[src/rtl/stage_object_scanner_if.sv]
// Stream/bus bundle between the stage generator buses, the scanner and its consumer.
// The master modport is the scanner side; slave is the driver/consumer side.
interface stage_object_scanner_if #(
    parameter int unsigned N  = 64,
    parameter int unsigned W  = 13,
    parameter int unsigned SW = 2,
    parameter int unsigned IW = 6
);
    logic              start;
    logic [W-1:0]      camera_x;
    logic [N*W-1:0]    obj_x;
    logic [N*W-1:0]    obj_y;
    logic [N*SW-1:0]   obj_state;
    logic              out_valid;
    logic              out_ready;
    logic [IW-1:0]     out_index;
    logic [W:0]        out_x;
    logic [W-1:0]      out_y;
    logic [SW-1:0]     out_state;
    logic              busy;
    logic              done;
    logic [IW:0]       count;

    modport master (
        input  start, camera_x, obj_x, obj_y, obj_state, out_ready,
        output out_valid, out_index, out_x, out_y, out_state, busy, done, count
    );

    modport slave (
        output start, camera_x, obj_x, obj_y, obj_state, out_ready,
        input  out_valid, out_index, out_x, out_y, out_state, busy, done, count
    );
endinterface

[src/rtl/stage_object_scanner.sv]
// Walks the packed stage-object slots one per cycle and streams out every slot
// inside the camera window, with x converted to screen-relative coordinates.
module stage_object_scanner #(
    parameter int unsigned N      = 64,
    parameter int unsigned W      = 13,
    parameter int unsigned SW     = 2,
    parameter int unsigned IW     = 6,
    parameter int unsigned VIEW_W = 640,
    parameter int unsigned OBJ_W  = 40
) (
    input logic                    clk,
    input logic                    rst,
    stage_object_scanner_if.master bus
);
    localparam int unsigned W1 = W + 1;
    localparam int unsigned CW = IW + 1;

    typedef enum logic [1:0] {
        S_IDLE,
        S_SCAN,
        S_DRAIN
    } state_e;

    state_e          state_q, state_d;
    logic [IW-1:0]   idx_q, idx_d;
    logic [W-1:0]    cam_q, cam_d;
    logic            out_valid_q, out_valid_d;
    logic [IW-1:0]   out_index_q, out_index_d;
    logic [W1-1:0]   out_x_q, out_x_d;
    logic [W-1:0]    out_y_q, out_y_d;
    logic [SW-1:0]   out_state_q, out_state_d;
    logic            busy_q, busy_d;
    logic            done_q, done_d;
    logic [CW-1:0]   count_q, count_d;

    logic [W-1:0]    slot_x, slot_y;
    logic [SW-1:0]   slot_state;
    logic [W1-1:0]   x_ext, cam_ext;
    logic            slot_enabled, slot_visible, out_free;

    // Current slot fields and the one-extra-bit window compare (no wrap near 2^W-1)
    always_comb begin
        slot_x       = bus.obj_x[32'(idx_q) * W +: W];
        slot_y       = bus.obj_y[32'(idx_q) * W +: W];
        slot_state   = bus.obj_state[32'(idx_q) * SW +: SW];
        x_ext        = {1'b0, slot_x};
        cam_ext      = {1'b0, cam_q};
        slot_enabled = (slot_x != '0) || (slot_y != '0);
        slot_visible = slot_enabled
                    && ((x_ext + W1'(OBJ_W)) > cam_ext)
                    && (x_ext < (cam_ext + W1'(VIEW_W)));
        out_free     = !out_valid_q || bus.out_ready;
    end

    always_comb begin
        state_d     = state_q;
        idx_d       = idx_q;
        cam_d       = cam_q;
        out_valid_d = out_valid_q;
        out_index_d = out_index_q;
        out_x_d     = out_x_q;
        out_y_d     = out_y_q;
        out_state_d = out_state_q;
        busy_d      = busy_q;
        done_d      = 1'b0;
        count_d     = count_q;

        case (state_q)
            S_IDLE: begin
                if (bus.start) begin
                    cam_d   = bus.camera_x;
                    idx_d   = '0;
                    count_d = '0;
                    busy_d  = 1'b1;
                    state_d = S_SCAN;
                end
            end
            S_SCAN: begin
                // A stalled consumer freezes the walk so no entry is lost
                if (out_free) begin
                    if (slot_visible) begin
                        out_valid_d = 1'b1;
                        out_index_d = idx_q;
                        out_x_d     = x_ext - cam_ext;
                        out_y_d     = slot_y;
                        out_state_d = slot_state;
                        count_d     = count_q + CW'(1);
                    end else begin
                        out_valid_d = 1'b0;
                    end
                    idx_d = idx_q + IW'(1);
                    if (idx_q == IW'(N - 1)) begin
                        state_d = S_DRAIN;
                    end
                end
            end
            S_DRAIN: begin
                if (out_free) begin
                    out_valid_d = 1'b0;
                    done_d      = 1'b1;
                    busy_d      = 1'b0;
                    state_d     = S_IDLE;
                end
            end
            default: state_d = S_IDLE;
        endcase
    end

    always_ff @(posedge clk or posedge rst) begin
        if (rst) begin
            state_q     <= S_IDLE;
            idx_q       <= '0;
            cam_q       <= '0;
            out_valid_q <= 1'b0;
            out_index_q <= '0;
            out_x_q     <= '0;
            out_y_q     <= '0;
            out_state_q <= '0;
            busy_q      <= 1'b0;
            done_q      <= 1'b0;
            count_q     <= '0;
        end else begin
            state_q     <= state_d;
            idx_q       <= idx_d;
            cam_q       <= cam_d;
            out_valid_q <= out_valid_d;
            out_index_q <= out_index_d;
            out_x_q     <= out_x_d;
            out_y_q     <= out_y_d;
            out_state_q <= out_state_d;
            busy_q      <= busy_d;
            done_q      <= done_d;
            count_q     <= count_d;
        end
    end

    assign bus.out_valid = out_valid_q;
    assign bus.out_index = out_index_q;
    assign bus.out_x     = out_x_q;
    assign bus.out_y     = out_y_q;
    assign bus.out_state = out_state_q;
    assign bus.busy      = busy_q;
    assign bus.done      = done_q;
    assign bus.count     = count_q;
endmodule

[src/flat_wrapper.sv]
// flat-port wrapper written by rule: the top's interface ports become plain ports
module stage_object_scanner_flat 
#(
    parameter int unsigned N      = 64,
    parameter int unsigned W      = 13,
    parameter int unsigned SW     = 2,
    parameter int unsigned IW     = 6,
    parameter int unsigned VIEW_W = 640,
    parameter int unsigned OBJ_W  = 40
)
  (clk, rst, bus_start, bus_camera_x, bus_obj_x, bus_obj_y, bus_obj_state, bus_out_ready, bus_out_valid, bus_out_index, bus_out_x, bus_out_y, bus_out_state, bus_busy, bus_done, bus_count);
  stage_object_scanner_if #(.N(N), .W(W), .SW(SW), .IW(IW)) bus_i ();
  input logic clk;
  input logic rst;
  input wire logic [$bits(bus_i.start)-1:0] bus_start;
  input wire logic [$bits(bus_i.camera_x)-1:0] bus_camera_x;
  input wire logic [$bits(bus_i.obj_x)-1:0] bus_obj_x;
  input wire logic [$bits(bus_i.obj_y)-1:0] bus_obj_y;
  input wire logic [$bits(bus_i.obj_state)-1:0] bus_obj_state;
  input wire logic [$bits(bus_i.out_ready)-1:0] bus_out_ready;
  output wire logic [$bits(bus_i.out_valid)-1:0] bus_out_valid;
  output wire logic [$bits(bus_i.out_index)-1:0] bus_out_index;
  output wire logic [$bits(bus_i.out_x)-1:0] bus_out_x;
  output wire logic [$bits(bus_i.out_y)-1:0] bus_out_y;
  output wire logic [$bits(bus_i.out_state)-1:0] bus_out_state;
  output wire logic [$bits(bus_i.busy)-1:0] bus_busy;
  output wire logic [$bits(bus_i.done)-1:0] bus_done;
  output wire logic [$bits(bus_i.count)-1:0] bus_count;
  assign bus_i.start = bus_start;
  assign bus_i.camera_x = bus_camera_x;
  assign bus_i.obj_x = bus_obj_x;
  assign bus_i.obj_y = bus_obj_y;
  assign bus_i.obj_state = bus_obj_state;
  assign bus_i.out_ready = bus_out_ready;
  assign bus_out_valid = bus_i.out_valid;
  assign bus_out_index = bus_i.out_index;
  assign bus_out_x = bus_i.out_x;
  assign bus_out_y = bus_i.out_y;
  assign bus_out_state = bus_i.out_state;
  assign bus_busy = bus_i.busy;
  assign bus_done = bus_i.done;
  assign bus_count = bus_i.count;
  stage_object_scanner #(.N(N), .W(W), .SW(SW), .IW(IW), .VIEW_W(VIEW_W), .OBJ_W(OBJ_W)) u_core (.clk(clk), .rst(rst), .bus(bus_i));
endmodule
[config.mk]
export PLATFORM = ihp-sg13g2
export DESIGN_NAME = stage_object_scanner_flat
export DESIGN_NICKNAME = d
export VERILOG_FILES = /design/src/rtl/stage_object_scanner_if.sv /design/src/rtl/stage_object_scanner.sv /design/src/flat_wrapper.sv
export SDC_FILE = /design/constraint.sdc
export NUM_CORES = 1
export LEC_CHECK = 0
export BUFFER_PORTS_ARGS = -buffer_cell sg13g2_buf_1
export CORE_AREA = 25 25 601 604
export DETAILED_ROUTE_END_ITERATION = 8
export DIE_AREA = 0 0 626 629
export GPL_ROUTABILITY_DRIVEN = 0
export HOLD_SLACK_MARGIN = 0.03
export MAX_ROUTING_LAYER = Metal4
export SLEW_MARGIN = 20
export SYNTH_ARGS = -nofsm -noshare
export SYNTH_HDL_FRONTEND = slang
export SYNTH_SLANG_ARGS = --single-unit
[constraint.sdc]
create_clock -name clk -period 2.5 [get_ports clk]
set_input_delay 0.25 -clock clk [delete_from_list [all_inputs] [get_ports clk]]
set_output_delay 0.25 -clock clk [all_outputs]
set_load 0.005 [all_outputs]
==> results.txt, run 1 <==
outcome -> finished, violations left
failing checks -> max-fanout violations, negative setup slack
compound-gate portion of the synthesized area -> 6.76%
combined global-route utilization of all metal layers -> 13.5%
number of iterations in the first detailed-routing pass -> 5
largest family of logic cells by synthesized area -> multiplexers
number of fillers in the final layout -> 23900
average cell area after synthesis -> 21.7 um2
Setup crit start kind -> register
synthesized net count -> 3345
CTS tree -> built
most frequent standard cell in the layout excluding fill and tap cells -> sg13g2_buf_1
Mapped Area -> 33300 um2
R2R cell count -> 24
P_int -> 20.1 mW
path class of the lowest-slack min-delay path -> input port to register
Die Outline Area -> 394000 um2
maximum fanout encountered on the critical timing path -> 8
count of buffers inserted at the top-level ports -> 1853
share of synthesized cell area in and, or, nand and nor gates -> 10.0%
clock tree buffer depth -> 2
worst endpoint required time -> 2.61 ns
Die W -> 626 um
layout cell share with drive strength beyond 1 -> 11.7%
Min-Delay Path Depth -> 3
Pwr per Cell Area -> 630 nW/um2
routed wire length on Metal3 -> 164 mm
Crit. Startpoint -> u_core.idx_q[2]$_DFFE_PP0P_
Layout Utilization -> 16.5%
reg-to-reg critical path startpoint -> u_core.idx_q[2]$_DFFE_PP0P_
Detailed Place HPWL -> 298 mm
max-cap violation count -> 0
fin crit share -> 127%
worst hold slack across all endpoints -> 0.181 ns
share of total power in combinational logic -> 88.9%
largest net degree at the start of global routing -> 17
clock network power share -> 4.4%
worst-case register-to-register setup slack -> -0.67 ns
slew at the pin closest to its max-slew limit -> 0.592 ns
average wire length per cell after detail routing -> 78.2 um
total overflow reported by the global router -> 0
Final Total Pwr -> 34.4 mW
CTS HTree Levels -> 4
setup repair after global routing missed its margin -> yes
final std cells w/o fill -> 4030
Cell variety after synth -> 37
number of endpoints failing setup at the final stage -> 43
reg-to-reg critical path endpoint -> u_core.bus.count[3]$_DFFE_PP0P_
Routed Antenna Nets -> 0
final routed wirelength across all metal layers -> 315 mm
Reg power frac -> 6.8%
number of global-route vias before repair -> 27700
Max Clk Rate -> 316 MHz
Initial Utilization -> 10.1%
mux cell area share after synthesis -> 62.6%
switching share of power -> 41.6%
Metal2 routed wirelength after detailed routing -> 143 mm
relative slew slack -> 76.4%
Top FF cell, synth -> sg13g2_dfrbpq_1
total count of hold-check failures in the final report -> 0
vias per std cell -> 6.43
number of top-level pins -> 1854
clock tree sinks -> 66
floorplan core area -> 331000 um2
number of cells after detailed placement -> 3811
initial antenna violation count -> 186
Clk Tree Root Cell -> sg13g2_buf_16
sequential area share after synthesis -> 9.70%
Worst Setup Slack, final -> -0.670 ns
global-route wire length before repair -> 380 mm
peak ir drop on the vdd network -> 0.0102 V
post-placement worst setup slack -> -1.03 ns
register bit count reported by yosys -> 66
number of hold buffers added after CTS -> 0
worst skew pair latency -> 0.24 ns
Worst Setup Path Type -> register to register
switching power -> 14.3 mW
leakage power of the design -> 17600 nW
worst clock skew -> 0.0103 ns
amount of wire on Metal4 after detailed routing -> 8.57 mm
xor-xnor portion of the synthesized cell area -> 1.00%
Arr. time, crit path -> 3.28 ns
count of final max-slew check failures -> 0
pins over their fanout limit -> 1
# rows -> 152
register clock-pin slew on the reported worst setup and hold paths -> 0.03 ns
gate count of the mapped netlist -> 1536
growth of design area from synthesis to finish -> 63.9%
Chip Height -> 629 um
final net count -> 5673
post-route minimum period -> 3.17 ns
Yosys warning count -> 1
cts bufs inserted -> 17
kind of end point of the critical path -> register
routed vias -> 25900
drt initial violations -> 2076
tap cells -> 0
Critical path destination -> u_core.bus.count[3]$_DFFE_PP0P_
number of remaining DRC errors -> 0
most frequent cells in the layout -> 2134 x sg13g2_buf_1, 492 x sg13g2_mux4_1, 135 x sg13g2_buf_2
sequential cells by signal, summed over array words and instances, names as in the netlist, 2 cells and up:
register	flops
u_core.bus.count	7
u_core.bus.out_index	6
u_core.bus.out_state	2
u_core.bus.out_x	14
u_core.bus.out_y	13
u_core.cam_q	13
u_core.idx_q	6
u_core.state_q	2
cell usage after synthesis (11+ instances only):
master / number / share of area (%)
sg13g2_mux4_1: 492 / 56
sg13g2_mux2_1: 117 / 6.4
sg13g2_o21ai_1: 100 / 2.7
sg13g2_nand2_1: 90 / 2.0
sg13g2_dfrbpq_1: 66 / 9.7
sg13g2_nor2_1: 65 / 1.4
sg13g2_buf_8: 56 / 4.0
sg13g2_buf_4: 53 / 2.3
sg13g2_buf_1: 50 / 1.1
sg13g2_buf_2: 49 / 1.3
sg13g2_a21oi_1: 48 / 1.3
sg13g2_a22oi_1: 43 / 1.4
sg13g2_nor3_1: 35 / 0.95
sg13g2_nand2b_1: 34 / 0.93
sg13g2_nand3_1: 28 / 0.76
sg13g2_and2_1: 27 / 0.74
sg13g2_inv_1: 27 / 0.44
sg13g2_nor2b_1: 20 / 0.54
sg13g2_a21o_1: 19 / 0.72
sg13g2_xnor2_1: 19 / 0.83
sg13g2_a221oi_1: 13 / 0.57
sg13g2_or2_1: 11 / 0.30
sg13g2_or4_1: 11 / 0.48
worst max-delay path: stages, from the launching register on:
cell and delay (ns):
sg13g2_dfrbpq_1 0.21, sg13g2_buf_4 0.13, sg13g2_buf_8 0.11, sg13g2_buf_4 0.13, sg13g2_buf_4 0.12, sg13g2_mux2_1 0.11, sg13g2_mux4_1 0.23, sg13g2_buf_8 0.12
sg13g2_nand2b_1 0.07, sg13g2_nand3_1 0.08, sg13g2_a21o_1 0.17, sg13g2_buf_8 0.11, sg13g2_or3_1 0.23, sg13g2_buf_1 0.10, sg13g2_nor3_2 0.15, sg13g2_a221oi_1 0.07
sg13g2_nor3_1 0.15, sg13g2_nor2_1 0.06, sg13g2_o21ai_1 0.09, sg13g2_nand3_1 0.14, sg13g2_buf_4 0.12, sg13g2_buf_16 0.09, sg13g2_buf_8 0.08, sg13g2_or3_1 0.14
sg13g2_nand3_1 0.04
metal layers:
layer / global-route usage, % / part of all wire (%)
Metal3: 18.5 / 52
Metal4: 0.310 / 2.7
Metal5: - / 0
Metal2: 20.6 / 45
power by group through the flow:
stage / logic [mW] / clock network (mW) / registers, mW
2_1_floorplan: 17.5 / 0 / 2.24
3_3_place_gp: 28.8 / 0 / 2.33
3_5_place_dp: 29.0 / 0 / 2.34
4_1_cts: 30.3 / 1.53 / 2.33
5_1_grt: 32.5 / 1.58 / 2.36
6_report: 30.6 / 1.51 / 2.33
cell families (layout without fill, tap and decap cells):
group           Yosys count  after routing
buf+inv                 243           2583
compound gates          224            224
simple gates            371            371
mux                     609            609
other cells               0            154
flops                    66             66
xor+xnor                 23             23
cell type report:
cell class              instances  area [um2]  area share (%)
diodes                        154         838            1.53
clock buffers                  17         771            1.41
clock inverters                14        76.2           0.139
inverters                      30         169           0.309
multi-input cells            1227       27000            49.4
flip-flops and latches         66        3240            5.92
repair buffers               2522       22600            41.3
how the worst min path moves through the flow:
stage                                      from                               end  slack (ns)
6_report                        bus_camera_x[7]       u_core.cam_q[7]$_DFFE_PP0P_        0.18
2_1_floorplan  u_core.bus.out_x[11]$_DFFE_PP0P_  u_core.bus.out_x[11]$_DFFE_PP0P_        0.27
3_3_place_gp    u_core.bus.out_x[7]$_DFFE_PP0P_   u_core.bus.out_x[7]$_DFFE_PP0P_        0.28
3_5_place_dp    u_core.bus.out_y[0]$_DFFE_PP0P_   u_core.bus.out_y[0]$_DFFE_PP0P_        0.28
4_1_cts                         bus_camera_x[7]       u_core.cam_q[7]$_DFFE_PP0P_        0.08
5_1_grt                         bus_camera_x[0]       u_core.cam_q[0]$_DFFE_PP0P_        0.08
timing repair:
| item | 4_1_cts | 5_1_grt |
|---|---|---|
| setup endpoints to repair | 43 | 43 |
| resized for setup | 75 | 39 |
| pin swaps | 31 | 43 |
| setup buffers | 34 | 12 |
per-stage QoR:
step	setup TNS (ns)	instance area [um2]
2_1_floorplan	0	33800
4_1_cts	-26.33	53500
6_report	-27.41	54600
5_1_grt	-35.17	54600
3_3_place_gp	-42.49	51900
3_5_place_dp	-41.49	51900
Note: power is estimated with default switching activity, not from simulation.
==> run 2: changes to the inputs <==
--- a/config.mk
+++ b/config.mk
@@ -6,12 +6,13 @@
 export NUM_CORES = 1
 export LEC_CHECK = 0
+export ABC_AREA = 1
 export BUFFER_PORTS_ARGS = -buffer_cell sg13g2_buf_1
-export CORE_AREA = 25 25 601 604
+export CORE_AREA = 25 25 605 608
 export DETAILED_ROUTE_END_ITERATION = 8
-export DIE_AREA = 0 0 626 629
+export DIE_AREA = 0 0 630 633
 export GPL_ROUTABILITY_DRIVEN = 0
 export HOLD_SLACK_MARGIN = 0.03
 export MAX_ROUTING_LAYER = Metal4
-export SLEW_MARGIN = 20
+export SLEW_MARGIN = 0
 export SYNTH_ARGS = -nofsm -noshare
 export SYNTH_HDL_FRONTEND = slang
==> constraint.sdc (replaced) <==
create_clock -name clk -period 2.5 [get_ports clk]
set_input_delay 0.75 -clock clk [delete_from_list [all_inputs] [get_ports clk]]
set_output_delay 0.75 -clock clk [all_outputs]
set_load 0.005 [all_outputs]
==> run 2 against run 1 <==
  * Clock-buffer cell count unchanged
  * Critical endpoint is now u_core.bus.out_state[0]$_DFFE_PP0P_
  * Combinational power decreased by 28%
  * Worst hold slack improved by 0.11 ns
  * Die area increased by 1.3%
  * Worst setup slack got worse by 0.19 ns
  * Register-to-register slack got worse by 0.19 ns
  * Core utilization increased by 1.3 points
  * Via count increased by 49%
  * The flow still finishes with violations (max-fanout violations, negative setup slack)
  * Wire length decreased by 0.71%
  * Design area increased by 9.2%
  * Synthesized cell count increased by 140%
  * Flip-flop and latch count unchanged
==> results.txt, run 2 <==
outcome -> finished, violations left
failing checks -> max-fanout violations, negative setup slack
pins over their fanout limit -> 2
maximum fanout encountered on the critical timing path -> 8
total count of hold-check failures in the final report -> 0
Pwr per Cell Area -> 435 nW/um2
post-route minimum period -> 3.36 ns
combined global-route utilization of all metal layers -> 13.2%
synthesized net count -> 5562
path class of the lowest-slack min-delay path -> register to register
layout cell share with drive strength beyond 1 -> 9.19%
max-cap violation count -> 0
number of global-route vias before repair -> 37900
Chip Height -> 633 um
gate count of the mapped netlist -> 3753
average wire length per cell after detail routing -> 49.4 um
worst hold slack across all endpoints -> 0.290 ns
average cell area after synthesis -> 10.2 um2
register clock-pin slew on the reported worst setup and hold paths -> 0.03 ns
peak ir drop on the vdd network -> 0.0126 V
worst clock skew -> 0.0160 ns
number of iterations in the first detailed-routing pass -> 7
final routed wirelength across all metal layers -> 313 mm
final net count -> 8086
max reg flops -> 14
Clk Tree Root Cell -> sg13g2_buf_16
Cell Area, Placed -> 57400 um2
CTS HTree Levels -> 4
CTS tree -> built
Yosys warning count -> 1
cell accounting for the most synthesized area -> sg13g2_nand3_1
worst-case register-to-register setup slack -> -0.86 ns
Final Total Pwr -> 26.0 mW
Die W -> 630 um
largest net degree at the start of global routing -> 17
Max Clk Rate -> 298 MHz
Top FF cell, synth -> sg13g2_dfrbpq_1
clock tree buffer depth -> 2
Worst Setup Path Type -> register to register
slew at the pin closest to its max-slew limit -> 0.443 ns
sequential area share after synthesis -> 8.48%
register bit count reported by yosys -> 66
number of endpoints failing setup at the final stage -> 43
Worst Setup Slack, final -> -0.855 ns
leakage power of the design -> 17400 nW
clock tree sinks -> 66
number of top-level pins -> 1854
Crit. Startpoint -> u_core.idx_q[1]$_DFFE_PP0P_
crit-path max cell delay -> 0.20 ns
worst skew pair latency -> 0.23 ns
# rows -> 153
startpoint of the worst hold path -> u_core.bus.out_y[12]$_DFFE_PP0P_
cts bufs inserted -> 17
Cell variety after synth -> 33
setup repair after global routing missed its margin -> yes
number of fillers in the final layout -> 25200
total area of sequential cells -> 3240 um2
routed vias -> 38700
Setup crit start kind -> register
top area cells in the synthesized netlist -> sg13g2_nand3_1 26%, sg13g2_nand2b_1 19%, sg13g2_a21oi_1 8.8%
most used standard cell by instance count after synthesis -> sg13g2_nand3_1
Detailed Place HPWL -> 287 mm
total overflow reported by the global router -> 0
worst endpoint required time -> 2.60 ns
most frequent cells in the layout -> 2394 x sg13g2_buf_1, 1101 x sg13g2_nand3_1, 808 x sg13g2_nand2b_1
Initial Utilization -> 11.4%
Mapped Area -> 38100 um2
tap cells -> 0
count of final max-slew check failures -> 0
library cell contributing the largest single delay on the critical path -> sg13g2_nand3_1
number of remaining DRC errors -> 0
relative slew slack -> 82.3%
Die Outline Area -> 399000 um2
growth of design area from synthesis to finish -> 56.5%
area share of the largest cell type after synthesis -> 26.2%
Arr. time, crit path -> 3.45 ns
fin crit share -> 134%
initial antenna violation count -> 72
cell repeated most along the worst path -> sg13g2_nand3_1
count of buffers inserted at the top-level ports -> 1853
global-route wire length before repair -> 396 mm
kind of end point of the critical path -> register
Routed Antenna Nets -> 0
post-route cell area -> 59700 um2
reg-to-reg critical path startpoint -> u_core.idx_q[1]$_DFFE_PP0P_
drt initial violations -> 3892
vias per std cell -> 6.11
footprint of the multi-input gates -> 29400 um2
most frequent standard cell in the layout excluding fill and tap cells -> sg13g2_buf_1
floorplan core area -> 335000 um2
most frequent cells after synthesis -> 1101 x sg13g2_nand3_1, 808 x sg13g2_nand2b_1, 419 x sg13g2_nand2_1, 372 x sg13g2_a21oi_1, 161 x sg13g2_a22oi_1
run 2: critical path, delay by kind of cell (launching register included):
kind,cells,cell delay [ns]
and+or+nand+nor,12,1.14
DFF,1,0.19
buffers and inverters,12,1.26
xor gates and xnor gates,1,0.10
AOI/OAI and AO/OA,5,0.53
run 2: final cells by class:
class                      count  area share (%)
antenna                       47           0.429
timing repair buffer        2875            42.6
inverter                      79           0.781
clock buffer                  17            1.29
sequential                    66            5.42
multi-input combinational   3238            49.3
clock inverter                14           0.128
run 2: path summary, 6_finish.rpt:
path | to | cells past startpoint
worst min register to register | u_core.bus.out_y[12]$_DFFE_PP0P_ | 2
max in group asynchronous | u_core.cam_q[10]$_DFFE_PP0P_ | 4
worst max-delay path | u_core.bus.out_state[0]$_DFFE_PP0P_ | 30
min in group asynchronous | u_core.idx_q[3]$_DFFE_PP0P_ | 2
worst min-delay path | u_core.bus.out_y[12]$_DFFE_PP0P_ | 2
worst max register to register | u_core.bus.out_state[0]$_DFFE_PP0P_ | 30
run 2: kinds of logic after synthesis:
family | count (synthesis) | share of synthesized area [%]
DFF | 66 | 8.48
xor gates and xnor gates | 21 | 0.799
and+or+nand+nor | 2510 | 57.4
muxes | 11 | 0.523
AOI/OAI and AO/OA | 696 | 17.9
buffers and inverters | 449 | 14.9
run 2: per-stage QoR:
step / setup TNS (ns) / utilization [%] / setup WS, ns / cells
after global routing: -54.78 / 17.8 / -1.32 / 6330
after global placement: -71.52 / 17.1 / -1.72 / 6212
after floorplan: -4.53 / - / -0.139 / 3753
after CTS: -43.91 / 17.7 / -1.08 / 6285
after detailed placement: -93.15 / 17.1 / -2.22 / 6216
final: -34.64 / 17.8 / -0.855 / 6336
run 2: where the power goes:
group | internal [mW] | switching (mW)
logic | 9.46 | 12.7
registers | 2.02 | 0.243
clock network | 0.999 | 0.561
run 2: repair_timing:
item	in CTS	in global routing
hold buffers	0	0
pin swaps	21	17
cloned	0	0
endpoints found under the setup margin	43	43
gates resized for setup	87	30
setup buffers	44	10
run 2: metal layers:
metal | global-route usage [%] | vias to the layer above | wire, um
Metal1 | - | 18100 | -
Metal2 | 23.1 | 18500 | 155000
Metal3 | 15.2 | 2056 | 137000
Metal4 | 0.917 | 0 | 20300
Metal5 | - | - | 0
==> run 3: changes to the inputs <==
Settings changed: TNS_END_PERCENT set to 1.
==> run 3 against run 2 <==
  * The run still ends with max-fanout violations, negative setup slack unresolved
  * Wire length barely moved
  * Worst setup slack got worse by 0.077 ns
  * Design area up 0.59%
  * Clock skew is 0.0057 ns higher
  * Sequential share of layout area barely moved
  * Core utilization is 0.11 points higher
==> results.txt, run 3 (same netlist as run 2, synthesis figures left out) <==
outcome -> finished, violations left
failing checks -> max-fanout violations, negative setup slack
worst clock skew -> 0.0216 ns
Worst Setup Slack, final -> -0.932 ns
final routed wirelength across all metal layers -> 313 mm
cts bufs inserted -> 17
Metal2 routed wirelength after detailed routing -> 155 mm
Die Outline Area -> 399000 um2
post-route cell area -> 60000 um2
max reg flops -> 14
pins over their fanout limit -> 2
Chip Height -> 633 um
number of iterations in the first detailed-routing pass -> 5
Final Total Pwr -> 26.3 mW
path class of the lowest-slack min-delay path -> register to register
# rows -> 153
clock tree buffer depth -> 2
largest net degree at the start of global routing -> 17
CTS tree -> built
Detailed Place HPWL -> 286 mm
count of buffers inserted at the top-level ports -> 1853
most frequent standard cell in the layout excluding fill and tap cells -> sg13g2_buf_1
floorplan core area -> 335000 um2
maximum fanout encountered on the critical timing path -> 8
post-placement worst setup slack -> -1.55 ns
count of final max-slew check failures -> 0
Worst Setup Path Type -> register to register
peak ir drop on the vdd network -> 0.0130 V
critical path's top delay family -> buffers and inverters
crit-path max cell delay -> 0.19 ns
slew at the pin closest to its max-slew limit -> 0.484 ns
number of top-level pins -> 1854
vias per std cell -> 6.07
average wire length per cell after detail routing -> 49.4 um
number of remaining DRC errors -> 0
Clk Tree Root Cell -> sg13g2_buf_16
routed wire length on Metal3 -> 139 mm
final sum of negative setup slack -> -35.79 ns
worst endpoint required time -> 2.59 ns
Cell Area, Placed -> 57400 um2
number of global-route vias before repair -> 37900
global-route wire length before repair -> 396 mm
initial antenna violation count -> 53
growth of design area from synthesis to finish -> 57.4%
total count of hold-check failures in the final report -> 0
combined global-route utilization of all metal layers -> 13.2%
register clock-pin slew on the reported worst setup and hold paths -> 0.03 ns
Pwr per Cell Area -> 439 nW/um2
Arr. time, crit path -> 3.52 ns
routed vias -> 38400
number of hold buffers added after CTS -> 0
worst-case register-to-register setup slack -> -0.93 ns
fin crit share -> 137%
leakage power of the design -> 17400 nW
Max Clk Rate -> 291 MHz
Initial Utilization -> 11.4%
drt initial violations -> 3735
count of buffering cells on the critical path with inverters included -> 14
worst hold slack across all endpoints -> 0.287 ns
kind of end point of the critical path -> register
CTS HTree Levels -> 4
library cell contributing the largest single delay on the critical path -> sg13g2_dfrbpq_2
total overflow reported by the global router -> 0
layout cell share with drive strength beyond 1 -> 9.32%
number of endpoints failing setup at the final stage -> 43
worst skew pair latency -> 0.24 ns
Routed Antenna Nets -> 0
setup repair after global routing missed its margin -> yes
relative slew slack -> 80.7%
most frequent cells in the layout -> 2390 x sg13g2_buf_1, 1101 x sg13g2_nand3_1, 807 x sg13g2_nand2b_1
post-route minimum period -> 3.43 ns
cell repeated most along the worst path -> sg13g2_buf_8
clock tree sinks -> 66
max-cap violation count -> 0
final net count -> 8096
Die W -> 630 um
amount of wire on Metal4 after detailed routing -> 18.4 mm
tap cells -> 0
Setup crit start kind -> register
## run 3: layout make-up
cell class,count,area (um2)
multi-input cells,3238,29400
clock inverters,14,76.2
diodes,34,185
inverters,79,466
fillers,25200,275000
flip-flops and latches,66,3240
repair buffers,2885,25900
clock buffers,17,771
## run 3: per-layer routing
layer / GRT usage, % / part of all wire (%)
Metal2: 23.2 / 50
Metal3: 15.4 / 44
Metal4: 0.558 / 5.9
Metal5: - / 0
## run 3: where the power goes
group	internal [mW]	switching [mW]	total, mW
sequential	2.02	0.235	2.25
clock	0.998	0.532	1.55
combinational	9.72	12.8	22.5
## run 3: through the flow
stage | instances | util (%)
after floorplan | 3753 | -
after global placement | 6205 | 17.1
after detailed placement | 6209 | 17.1
after CTS | 6291 | 17.7
after global routing | 6326 | 17.9
final | 6333 | 17.9
## run 3: worst paths after layout
| check | to | from | cells after the start |
|---|---|---|---|
| max | u_core.bus.out_state[1]$_DFFE_PP0P_ | u_core.idx_q[0]$_DFFE_PP0P_ | 29 |
| min | u_core.bus.out_index[0]$_DFFE_PP0P_ | u_core.bus.out_index[0]$_DFFE_PP0P_ | 2 |
| max reg2reg | u_core.bus.out_state[1]$_DFFE_PP0P_ | u_core.idx_q[0]$_DFFE_PP0P_ | 29 |
| min reg2reg | u_core.bus.out_index[0]$_DFFE_PP0P_ | u_core.bus.out_index[0]$_DFFE_PP0P_ | 2 |
| max in group asynchronous | u_core.bus.out_index[2]$_DFFE_PP0P_ | rst | 4 |
| min in group asynchronous | u_core.bus.out_x[12]$_DFFE_PP0P_ | rst | 2 |
## run 3: worst reg2reg max path, delay by kind of cell (launching register included)
kind	cells	stage delay, ns
DFF	1	0.19
buffers and inverters	14	1.40
and+or+nand+nor	9	1.15
AOI/OAI and AO/OA	6	0.55
## run 3: repair_timing
item                                    4_1_cts  5_1_grt
endpoints found under the setup margin       43       43
pin swaps                                    31       22
setup buffers                                55       12
resized for setup                           106       42
